### src/rtl/frame_stream_writer.sv
// frame_stream_writer: unpacks a 1-bpp byte stream into per-pixel RAM writes,
// filling a back bank while the display reads disp_bank, and swapping banks
// only on a vsync_tick that follows a completely written frame.
module frame_stream_writer #(
   parameter int unsigned WIDTH     = 200,
   parameter int unsigned HEIGHT    = 150,
   parameter int unsigned NUM_BANKS = 16,
   parameter int unsigned X_ADDRW   = $clog2(WIDTH),
   parameter int unsigned Y_ADDRW   = $clog2(HEIGHT)
) (
   input  logic               clk,
   input  logic               rst_n,
   input  logic [7:0]         s_data,
   input  logic               s_valid,
   output logic               s_ready,
   input  logic               vsync_tick,
   output logic [X_ADDRW-1:0] x_pos,
   output logic [Y_ADDRW-1:0] y_pos,
   output logic               data_in,
   output logic               we,
   output logic [3:0]         bank_counter,
   output logic [3:0]         disp_bank,
   output logic               frame_done
);

   localparam logic [X_ADDRW-1:0] X_LAST    = X_ADDRW'(WIDTH - 1);
   localparam logic [Y_ADDRW-1:0] Y_LAST    = Y_ADDRW'(HEIGHT - 1);
   localparam logic [3:0]         BANK_LAST = 4'(NUM_BANKS - 1);

   typedef enum logic [1:0] {IDLE, SHIFT, WAIT_SWAP} state_t;

   state_t             state, state_nxt;
   logic [7:0]         shreg, shreg_nxt;
   logic [2:0]         bit_cnt, bit_cnt_nxt;
   logic [X_ADDRW-1:0] nx, nx_nxt;       // column of the next pixel to write
   logic [Y_ADDRW-1:0] ny, ny_nxt;       // row of the next pixel to write
   logic               last_pix, last_nxt; // final pixel of the frame is on the outputs
   logic [X_ADDRW-1:0] x_nxt;
   logic [Y_ADDRW-1:0] y_nxt;
   logic               data_nxt, we_nxt, ready_nxt, fd_nxt;
   logic [3:0]         bank_nxt, disp_nxt;
   logic               load, emit, pix, last_hit;

   // State and all registered outputs
   always_ff @(posedge clk or negedge rst_n) begin
      if (!rst_n) begin
         state        <= IDLE;
         shreg        <= 8'd0;
         bit_cnt      <= 3'd0;
         nx           <= '0;
         ny           <= '0;
         last_pix     <= 1'b0;
         x_pos        <= '0;
         y_pos        <= '0;
         data_in      <= 1'b0;
         we           <= 1'b0;
         s_ready      <= 1'b0;
         frame_done   <= 1'b0;
         bank_counter <= 4'd1;
         disp_bank    <= 4'd0;
      end else begin
         state        <= state_nxt;
         shreg        <= shreg_nxt;
         bit_cnt      <= bit_cnt_nxt;
         nx           <= nx_nxt;
         ny           <= ny_nxt;
         last_pix     <= last_nxt;
         x_pos        <= x_nxt;
         y_pos        <= y_nxt;
         data_in      <= data_nxt;
         we           <= we_nxt;
         s_ready      <= ready_nxt;
         frame_done   <= fd_nxt;
         bank_counter <= bank_nxt;
         disp_bank    <= disp_nxt;
      end
   end

   // Next-state, pixel emission, raster advance and bank swap
   always_comb begin
      state_nxt   = state;
      shreg_nxt   = shreg;
      bit_cnt_nxt = bit_cnt;
      nx_nxt      = nx;
      ny_nxt      = ny;
      last_nxt    = 1'b0;
      x_nxt       = x_pos;
      y_nxt       = y_pos;
      data_nxt    = data_in;
      we_nxt      = 1'b0;
      ready_nxt   = 1'b0;
      fd_nxt      = 1'b0;
      bank_nxt    = bank_counter;
      disp_nxt    = disp_bank;
      load        = 1'b0;
      emit        = 1'b0;
      pix         = 1'b0;
      last_hit    = 1'b0;

      case (state)
         IDLE: begin
            if (s_valid && s_ready) begin
               load      = 1'b1;
               state_nxt = SHIFT;
            end else begin
               ready_nxt = 1'b1;
            end
         end
         SHIFT: begin
            if (last_pix) begin
               // leftover bits of the final byte are dropped here
               state_nxt = WAIT_SWAP;
            end else if (bit_cnt != 3'd0) begin
               emit        = 1'b1;
               pix         = shreg[7];
               shreg_nxt   = {shreg[6:0], 1'b0};
               bit_cnt_nxt = bit_cnt - 3'd1;
            end else if (s_valid && s_ready) begin
               load = 1'b1;
            end else begin
               state_nxt = IDLE;
               ready_nxt = 1'b1;
            end
         end
         WAIT_SWAP: begin
            if (vsync_tick) begin
               disp_nxt  = bank_counter;
               bank_nxt  = (bank_counter == BANK_LAST) ? 4'd0 : bank_counter + 4'd1;
               fd_nxt    = 1'b1;
               x_nxt     = '0;
               y_nxt     = '0;
               nx_nxt    = '0;
               ny_nxt    = '0;
               ready_nxt = 1'b1;
               state_nxt = IDLE;
            end
         end
         default: state_nxt = IDLE;
      endcase

      if (load) begin
         emit        = 1'b1;
         pix         = s_data[7];
         shreg_nxt   = {s_data[6:0], 1'b0};
         bit_cnt_nxt = 3'd7;
      end

      if (emit) begin
         last_hit = (nx == X_LAST) && (ny == Y_LAST);
         we_nxt   = 1'b1;
         data_nxt = pix;
         x_nxt    = nx;
         y_nxt    = ny;
         last_nxt = last_hit;
         if (nx == X_LAST) begin
            nx_nxt = '0;
            ny_nxt = (ny == Y_LAST) ? '0 : ny + Y_ADDRW'(1);
         end else begin
            nx_nxt = nx + X_ADDRW'(1);
         end
         // offer the next byte while the last bit is on the outputs
         ready_nxt = (bit_cnt_nxt == 3'd0) && !last_hit;
      end
   end

endmodule

### config.mk
export PLATFORM = asap7
export DESIGN_NAME = frame_stream_writer
export DESIGN_NICKNAME = d
export VERILOG_FILES = /design/src/rtl/frame_stream_writer.sv
export SDC_FILE = /design/constraint.sdc
export NUM_CORES = 1
export LEC_CHECK = 0
export ABC_CLOCK_PERIOD_IN_PS = 370
export BUFFER_PORTS_ARGS = -buffer_cell BUFx3_ASAP7_75t_R
export CORE_MARGIN = 1
export CORE_UTILIZATION = 35
export CORNER = TC
export CTS_CLUSTER_DIAMETER = 40
export DETAILED_ROUTE_END_ITERATION = 10
export PLACE_DENSITY_LB_ADDON = 0.12
export SLEW_MARGIN = 10
export SYNTH_ARGS = -nofsm -noshare
export SYNTH_HDL_FRONTEND = slang
export SYNTH_SLANG_ARGS = --single-unit
### constraint.sdc
# times in ps, capacitances in fF
create_clock -name clk -period 370 [get_ports clk]
set_input_delay 18.5 -clock clk [delete_from_list [all_inputs] [get_ports clk]]
set_output_delay 18.5 -clock clk [all_outputs]
set_load 1 [all_outputs]
* Yosys cells after proc, flatten, opt, wreduce, memory -nomap -nowiden *
Index checks and enable logic that the tools add are counted.
W data, S select, Z words.

word-level totals
  output and inout bits = 28
  flip-flop bits (word level) = 58
  input bits = 12

cells by class
  $add $sub $neg = 4
  reductions and logical operators = 15
  eq/ne operators = 10
  multiplexer cells = 47

operators with widths
  kind                   number
  $mux W8                15
  $mux W1                19
  $add A8 B1 Y8 const B  2
  $eq A8 B8 Y1 const B   2
  $mux W3                4
  $mux W2                5
  $reduce_bool A2 Y1     4
  $ne A3 B3 Y1 const B   2
  $pmux W2 S3            1
  $add A4 B1 Y4 const B  1
  $eq A4 B4 Y1 const B   1
  $mux W4                1
  $ne A2 B2 Y1 const B   2
  $reduce_and A2 Y1      2
  $reduce_and A4 Y1      1
  $logic_and A1 B1 Y1    3
  $logic_not A3 Y1       1
  $pmux W1 S3            1
  $reduce_and A3 Y1      1
  $reduce_bool A3 Y1     1
  $sub A3 B1 Y3 const B  1
  $eq A2 B1 Y1 const B   1
  $eq A2 B2 Y1 const B   1
  $logic_not A2 Y1       1
  other kinds (3)        3

* Depth between registers and ports, before layout *
Gate-level depths: netlist of the first run.

  depth in word-level cells = 9
  gate-level depth with buffers = 8

* Worst setup path before layout of the first run *
Ideal clock, no wire load.

  path type = register to register
  start = reg nx[0]
  end = reg ny[2]
  arrival time = 277.5 ps
  path slack = 71.9 ps
  setup time = 20.6 ps
  required time = 349.4 ps
  cell stages (with the launch flop) = 7
  period minus slack after synthesis = 298.1 ps
  buffers on the path = 1
  path through = DFFASRHQNx1 -> OR3x1 -> OR5x1 -> AOI21x1 -> BUFx6f -> AND2x2 -> AO221x2

between the ends
  longest elaborated chain between the ends = 3

RTL lines
  item                    RTL line  source
  from (decl)             35        logic [X_ADDRW-1:0] nx, nx_nxt;
  from (signal assigned)  65        nx <= nx_nxt;
  $eq A8 B8 Y1            155       if (nx == X_LAST) begin
  $mux W8                 155
  $mux W8                 148       if (emit) begin
  via ny_nxt[2]           36        logic [Y_ADDRW-1:0] ny, ny_nxt;
  to (signal assigned)    66        ny <= ny_nxt;
  to (decl)               36

The timed path passes the listed nets, and every way through them passes these cells.
A chain may end at the register's enable or synchronous reset.

* Final worst setup path of the first run *
  start = reg nx[2]
  end = reg ny[6]

Same word-level chain as after synthesis.

==> impl_metrics.toml, run 1 <==
[yosys]
syn_area_um2 = 41.1
synth.ff_latch_count = 57
avgSynthCellArea_um2 = 0.144
synth_cells = 286
yosys.area.top_type = "DFFASRHQNx1"
synth-main-ff-cell = "DFFASRHQNx1"
netlist_top_cells_area = "DFFASRHQNx1 53%, AND3x1 6.6%, INVx1 6.6%"
synth_top_area_share = 0.526
yosysSeqAreaShare = 0.526
yosys_warnings = 1
ys_async_sr_fraction = 1.00
synth_cell_types = 32

[cts]
root_buffer = "BUFx4"
cts_setup_buffers = 0
cts_tree = "built"
clkTransAtPathRegs_ps = 19
cts.path.max_buffers = 2
cts_made_buffers = 9
clk_latency_ps = 60
clock_sinks = 57
htreeDepth = 3

[critical_path]
critical_path.top_delay_family = "simple AND/OR/NAND/NOR gates"
startpoint_type = "flip-flop"
end_kind = "flip-flop"
critPathLaunch = "nx[2]"
r2r_slack_ps = 27
slowest_stage = "DFFASRHQNx1"
rr_startpoint = "nx[2]"
arrival_ps = 398
cp_cell_sequence = "OR3x1 -> OR5x1 -> AOI21x1 -> NOR2x1 -> AO221x2"
rr_worst_depth = 5
slowest_delay_ps = 76
rr_endpoint = "ny[6]"
path_buf_inv = 0
critPathRequiredTime_ps = 425
crit_type = "reg2reg"
crit_path_max_fanout = 15

[timing]
tightestPinTransition_ps = 194
slew_headroom = 0.393
tns_ps = 0
period_needed_ps = 343
final_max_slew_viol_count = 0
setup_viol = 0
rsz0062_at_grt = "no"
fin_crit_sh = 0.926
hold_violations = 8
timing.hold.ws_ps = -2.09
fmaxAchievable_mhz = 2920
fin_skew_ps = 3.71

[global_routing]
grt_max_degree = 58
gr-total-overflow = 0
grt_pass1_wl_mm = 1.35
grt_usage = 0.0640
grt_pass1_vias = 2796

[route]
drt-m2-wl_um = 341
vias = 2994
first_pass_iters = 4
drt_iter0_markers = 58
drt-wirelength-per-cell_um = 1.68
drcViolationCount = 0
wl_m4_um = 67
drt_wl_total_um = 818
vias_per_cell = 6.14
ant_nets = 0
routed-wl-m3_um = 389

[power_and_ir_drop]
power_density_mw_per_mm2 = 12000
p_leak_uw = 0.0366
max-vdd-ir-drop_mv = 5.33

[placed_design]
portBuffers = 39
gp_congestion = 0.536
hpwl_um = 539

[run_status]
violations = "negative hold slack"
outcome = "finished with violations"

[min_path]
hp-class = "in2async"

[floorplan]
die_h_um = 12.8
fp.dieW_um = 12.8
rows = 39
initial_core_util = 0.362
io_pins = 40
design.core.area_um2 = 114
dieArea_um2 = 165

[final_layout]
n_antenna_cell = 0
final_cell_mix = "62 x INVx1, 57 x DFFASRHQNx1, 57 x TIEHIx1"
drive_above_1_share = 0.280
area_delta_synth_final_pct = 27.0
nets = 418
final_common_cell = "INVx1"

[run]
drv_cap = 0
-- synth_stat cells (2+ instances only) --
cell type	number
AND2x2	10
AND3x1	31
AND4x1	5
AO21x1	30
AO221x1	3
AO221x2	4
AO222x2	6
AO32x1	2
AOI211x1	2
AOI21x1	4
BUFx2	8
BUFx3	2
DFFASRHQNx1	57
INVx1	62
NAND2x1	11
NOR2x1	10
OA21x2	6
OAI21x1	3
OR2x2	3
OR3x1	10
OR5x1	4
XNOR2x2	3
-- layer usage --
metal / track usage / share of wire
M2: 0.147 / 0.42
M5: 0.0223 / 0.024
M6: 0 / 0
M4: 0.0260 / 0.082
M3: 0.120 / 0.48
M7: 0 / 0
-- metrics by stage --
| step | util | instance area (µm²) | cells | setup WS, ps | total power (µW) |
|---|---|---|---|---|---|
| detailed placement | 0.428 | 48.7 | 452 | 31.3 | 462 |
| global placement | 0.428 | 48.7 | 452 | 38.2 | 461 |
| CTS | 0.458 | 52.1 | 486 | 27.7 | 630 |
| floorplan | - | 43.6 | 342 | 71.9 | 415 |
| global route | 0.459 | 52.2 | 488 | 11.5 | 654 |
| finish | 0.459 | 52.2 | 488 | 27.3 | 624 |
-- layout make-up --
| cell class | instances | area (µm²) |
|---|---|---|
| inverter | 63 | 2.77 |
| tap | 78 | 2.27 |
| tie | 57 | 2.49 |
| sequential | 57 | 21.6 |
| clock buffer | 15 | 1.98 |
| timing repair buffer | 64 | 5.29 |
| fill | 592 | 61.5 |
| multi-input combinational | 154 | 15.8 |
-- worst max-delay path by stage --
stage,to,cells past startpoint
after global placement,ny[6],5
after floorplan,ny[2],6
after detailed placement,ny[6],5
after CTS,ny[6],5
after global routing,ny[6],5
final,ny[6],5
-- worst register-to-register path, stage by stage, from the launching register on --
cell and delay, ps:
DFFASRHQNx1 76, OR3x1 42, OR5x1 64, AOI21x1 58, NOR2x1 50, AO221x2 48
-- repair_timing --
action,4_1_cts,5_1_grt
hold buffers,19,2
endpoints found under the hold margin,66,2
setup endpoints to repair,0,0
resized for setup,0,0
-- sequential cells by signal (all words and copies together) (netlist names) --
signal and flops:
nx 8, y_pos 8, x_pos 8, s_ready 1
last_pix 1, bank_counter 4, ny 8, we 1
bit_cnt 3, disp_bank 4, state 2, data_in 1
shreg 7, frame_done 1
-- where the power goes --
group	switching [µW]	internal, µW	leakage, µW
registers	26.5	183	0.00886
clock network	63.5	100	0.00261
logic	136	114	0.0251
-- logic make-up after synthesis --
kind of cell	Yosys count	synth area share
other	1	0.00106
DFF	57	0.526
xor gates and xnor gates	3	0.0117
and+or+nand+nor	88	0.196
AOI/OAI and AO/OA	63	0.176
buffers and inverters	74	0.0894
No activity file was read; power rests on OpenSTA's default activity.
==> run 2, diff against run 1 <==
--- a/config.mk
+++ b/config.mk
@@ -13,6 +13,7 @@
 export CTS_CLUSTER_DIAMETER = 40
 export DETAILED_ROUTE_END_ITERATION = 10
 export PLACE_DENSITY_LB_ADDON = 0.12
+export RECOVER_POWER = 25
 export SLEW_MARGIN = 10
 export SYNTH_ARGS = -nofsm -noshare
 export SYNTH_HDL_FRONTEND = slang
==> run 2 against run 1 <==
  * The flow now finishes without violations
  * Count of clock-buffer cells in the layout is the same
  * Sequential share of layout area is essentially flat
  * Sequential cell count is the same
  * First-iteration DRC count is the same
  * Non-clock buffer count is the same
  * Critical path type unchanged
  * Highest routed layer unchanged
  * Final cell count is the same
  * Design area is essentially flat
==> impl_metrics.toml, run 2 (synthesis gave the netlist of run 1 again) <==
[run_status]
outcome = "complete, no violations"

[critical_path]
crit_path_max_fanout = 15
startpoint_type = "flip-flop"
slowest_delay_ps = 76
rr_startpoint = "nx[2]"
slowest_stage = "DFFASRHQNx1"
critPathRequiredTime_ps = 425
path_buf_inv = 0
critical_path.top_delay_family = "simple AND/OR/NAND/NOR gates"
r2r_slack_ps = 27
cp_cell_sequence = "OR3x1 -> OR5x1 -> AOI21x1 -> NOR2x1 -> AO221x2"
end_kind = "flip-flop"
arrival_ps = 398
critPathLaunch = "nx[2]"
crit_type = "reg2reg"

[timing]
slew_headroom = 0.154
period_needed_ps = 343
fin_crit_sh = 0.926
fmaxAchievable_mhz = 2920
rsz0062_at_grt = "no"
fin_skew_ps = 3.71
final_max_slew_viol_count = 0
tightestPinTransition_ps = 271
hold_violations = 0
tns_ps = 0
setup_viol = 0
timing.hold.ws_ps = 11.0

[placed_design]
gp_congestion = 0.536
place_area_um2 = 48.7
portBuffers = 39
hpwl_um = 539

[global_routing]
gr-total-overflow = 0
grt_usage = 0.0640
grt_pass1_vias = 2796
grt_max_degree = 58
grt_pass1_wl_mm = 1.35

[power_and_ir_drop]
p_leak_uw = 0.0365
p_total_uw = 624
power_density_mw_per_mm2 = 12000
max-vdd-ir-drop_mv = 5.33

[final_layout]
final_cell_mix = "62 x INVx1, 57 x DFFASRHQNx1, 57 x TIEHIx1"
fin_area_um2 = 52.2
area_delta_synth_final_pct = 26.9
final_common_cell = "INVx1"
n_antenna_cell = 0
drive_above_1_share = 0.280
nets = 418

[cts]
cts_hold_buf = 19
clk_latency_ps = 60
clkTransAtPathRegs_ps = 19
cts_made_buffers = 9
htreeDepth = 3
clock_sinks = 57
root_buffer = "BUFx4"
cts_tree = "built"
cts.path.max_buffers = 2
cts_resized = 0
cts_setup_buffers = 0

[route]
first_pass_iters = 4
drt_wl_total_um = 818
ant_nets = 0
drcViolationCount = 0
vias_per_cell = 6.14
vias = 2994
drt-wirelength-per-cell_um = 1.68
drt_iter0_markers = 58

[floorplan]
design.core.area_um2 = 114
io_pins = 40
initial_core_util = 0.362
fp.dieW_um = 12.8
dieArea_um2 = 165
rows = 39
die_h_um = 12.8

[run]
drv_cap = 0

[min_path]
worstHoldStart = "s_data[0]"
hp-class = "in2reg"
-- run 2: cell types whose count changed in the layout (fill, tap and decap cells not counted) --
cell and delta:
BUFx3 -1, BUFx2 +1
-- run 2: layer usage --
| metal | GRT usage | routed length (µm) |
|---|---|---|
| M3 | 0.120 | 389 |
| M7 | 0 | 0 |
| M2 | 0.147 | 341 |
| M4 | 0.0260 | 67 |
| M6 | 0 | 0 |
| M5 | 0.0223 | 20 |
-- run 2: layout make-up --
cell class / instances / area, µm²
fill: 593 / 61.5
sequential: 57 / 21.6
multi-input combinational: 154 / 15.8
timing repair buffer: 64 / 5.28
inverter: 63 / 2.77
tie: 57 / 2.49
tap: 78 / 2.27
clock buffer: 15 / 1.98
-- run 2: per-stage QoR --
step	utilization	setup slack, ps	instances
finish	0.459	27.3	488
global route	0.459	11.5	488
CTS	0.458	27.7	486
global placement	0.428	38.2	452
detailed placement	0.428	31.3	452
floorplan	-	71.9	342
-- run 2: worst reg2reg max path: cells and delay by family, from the launching register on --
family / cells / stage delay, ps
AOI/OAI and AO/OA: 2 / 105
DFF: 1 / 76
and+or+nand+nor: 3 / 156
-- run 2: final timing paths --
kind / endpoint / depth (start not counted)
max in group asynchronous: bank_counter[0] / 2
max reg2reg: ny[6] / 5
min in group asynchronous: disp_bank[3] / 2
min reg2reg: bit_cnt[2] / 1
max: ny[6] / 5
min: shreg[1] / 4
-- run 2: power breakdown --
group          total [µW]  leakage, µW  internal [µW]  switching [µW]
sequential            210      0.00886            183            26.5
combinational         250       0.0251            114             136
clock                 164      0.00261            100            63.5
total                 624       0.0365            397             226
==> run 3, diff against run 2 <==
--- a/config.mk
+++ b/config.mk
@@ -5,6 +5,7 @@
 export SDC_FILE = /design/constraint.sdc
 export NUM_CORES = 1
 export LEC_CHECK = 0
+export ABC_AREA = 1
 export ABC_CLOCK_PERIOD_IN_PS = 370
 export BUFFER_PORTS_ARGS = -buffer_cell BUFx3_ASAP7_75t_R
 export CORE_MARGIN = 1
==> run 3 against run 2 <==
  * Register-to-register slack improved by 9 ps
  * Sequential power rose by 27%
  * Clock power fell by 20%
  * Final cell count down 3.3%
==> impl_metrics.toml, run 3 <==
[critical_path]
startpoint_type = "flip-flop"
critPathRequiredTime_ps = 409
arrival_ps = 373
crit_path_max_fanout = 16
crit_type = "reg2reg"
end_kind = "flip-flop"

[power_and_ir_drop]
p_switching_uw = 304
comb_power_share = 0.450
power_density_mw_per_mm2 = 13700
max-vdd-ir-drop_mv = 3.88
p_sw_frac = 0.421
internal_power_uw = 418
clockPowerShare = 0.181
p_total_uw = 722
pwr-share-seq = 0.369
p_leak_uw = 0.0367

[run_status]
outcome = "complete, no violations"

[placed_design]
placed_cells = 442
post-place-ws_ps = 37.4
portBuffers = 39
gp_congestion = 0.539
hpwl_um = 512

[yosys]
synth-main-ff-cell = "DFFASRHQNx1"
synth-simple-area-share = 0.150
synth_cell_types = 32
synth_cells = 274
yosysSeqAreaShare = 0.504
synth.top_cells.by_count = "57 x DFFASRHQNx1, 53 x INVx1, 22 x OAI22x1"
synth_comb_area_leader = "compound AO/OA/AOI/OAI gates"
netlist_top_cells_area = "DFFASRHQNx1 50%, OAI22x1 7.5%, INVx1 5.4%"
synth_xor_area_frac = 0.0599
synth.ff_latch_count = 57
yosys.area.top_type = "DFFASRHQNx1"
ys_async_sr_fraction = 1.00
synth_fa_ha_area_frac = 0
synth_top_area_share = 0.504
synth_compound_area_frac = 0.191
yosysMostFrequentCell = "DFFASRHQNx1"
syn_area_um2 = 42.9
yosys_warnings = 1
avgSynthCellArea_um2 = 0.156

[floorplan]
fp.dieW_um = 13.1
die_h_um = 13.1
initial_core_util = 0.360
design.core.area_um2 = 119
rows = 40
dieArea_um2 = 171
io_pins = 40

[timing]
setup_ws_ps = 36.4
hold_violations = 0
tns_ps = 0
slew_headroom = 0.187
period_needed_ps = 334
setup_viol = 0
fin_crit_sh = 0.902
fmaxAchievable_mhz = 3000
rsz0062_at_grt = "no"
final_max_slew_viol_count = 0
fin_skew_ps = 3.47
tightestPinTransition_ps = 260

[route]
drt_wl_total_um = 726
vias_per_cell = 5.64
vias = 2663
ant_nets = 0
first_pass_iters = 2
drt_iter0_markers = 56
drt-wirelength-per-cell_um = 1.54
drcViolationCount = 0

[final_layout]
fillers = 655
nets = 401
n_antenna_cell = 0
drive_above_1_share = 0.278
stdcell_count = 472
final_cell_mix = "57 x DFFASRHQNx1, 57 x TIEHIx1, 53 x INVx1"
area_delta_synth_final_pct = 23.1

[global_routing]
grt_pass1_vias = 2553
grt_max_degree = 58
grt_usage = 0.0573
gr-total-overflow = 0
grt_pass1_wl_mm = 1.22

[cts]
clk_latency_ps = 60
cts_resized = 0
cts_made_buffers = 9
clkTransAtPathRegs_ps = 19
cts_tree = "built"
cts.path.max_buffers = 2
htreeDepth = 3
clock_sinks = 57
root_buffer = "BUFx4"

[run]
drv_cap = 0

[min_path]
hp-class = "in2reg"
## run 3: cell types whose count changed in the layout (fill, tap and decap cells not counted), sizes merged, moves of 9 or more
cell,delta
AND3,-25
OAI22,+22
AO21,-18
OAI21,+14
XOR2,+13
NAND2,+11
NOR2,+9
## run 3: stage by stage
| step | cell area (µm²) | hold slack, ps | utilization |
|---|---|---|---|
| after floorplan | 45.3 | -8.17 | - |
| after global placement | 50.1 | 40.1 | 0.421 |
| after detailed placement | 50.1 | 39.7 | 0.421 |
| after CTS | 52.8 | 3.20 | 0.444 |
| after global routing | 52.8 | 4.43 | 0.444 |
| final | 52.8 | 8.39 | 0.444 |
## run 3: power groups by stage
stage | registers, µW | clock network (µW) | logic [µW]
4_1_cts | 267 | 133 | 329
6_report | 267 | 131 | 325
3_3_place_gp | 272 | 0 | 323
5_1_grt | 271 | 140 | 344
2_1_floorplan | 259 | 0 | 303
3_5_place_dp | 271 | 0 | 325
## run 3: timing repair
item,in CTS,in global routing
hold buffers,16,0
hold endpoints to repair,66,0
setup buffers,0,0
## run 3: worst max-delay path: stages (launching register included)
cell and delay, ps:
DFFASRHQNx1 81, AND2x2 34, AOI21x1 22, OAI21x1 62, INVx2 44, BUFx6f 40
OAI22x1 21
## run 3: routing by layer
metal,global-route usage,share of wire,wire [µm],vias to the layer above
M1,-,-,-,1039
M2,0.137,0.44,316,1501
M3,0.102,0.46,337,99
M4,0.0243,0.070,51,24
M5,0.0219,0.029,21,0
M6,0,0,0,0
M7,0,0,0,-
## run 3: worst paths after layout
path,end,start,slack [ps],cells past startpoint
worst max-delay path,x_pos[1],state[0],36,6
worst min-delay path,shreg[7],s_data[6],8,5
worst max register to register,x_pos[1],state[0],36,6
worst min register to register,x_pos[4],x_pos[4],55,1
max in group asynchronous,bank_counter[0],rst_n,242,2
min in group asynchronous,shreg[5],rst_n,27,2
## run 3: area by class of cell
type                    count  area [µm²]  area share
multi-input cells         146        17.2       0.326
repair buffers             58        4.88      0.0925
tie cells                  57        2.49      0.0472
well taps                  80        2.33      0.0442
clock buffers              14        1.49      0.0282
flip-flops and latches     57        21.6       0.409
inverters                  60        2.78      0.0528
## run 3: cells by family (layout without fill, tap and decap cells)
| kind of cell | count (synthesis) | in the layout |
|---|---|---|
| buf+inv | 70 | 132 |
| compound gates | 67 | 67 |
| simple gates | 63 | 63 |
| flops | 57 | 57 |
| xor+xnor | 16 | 16 |
| other cells | 1 | 57 |
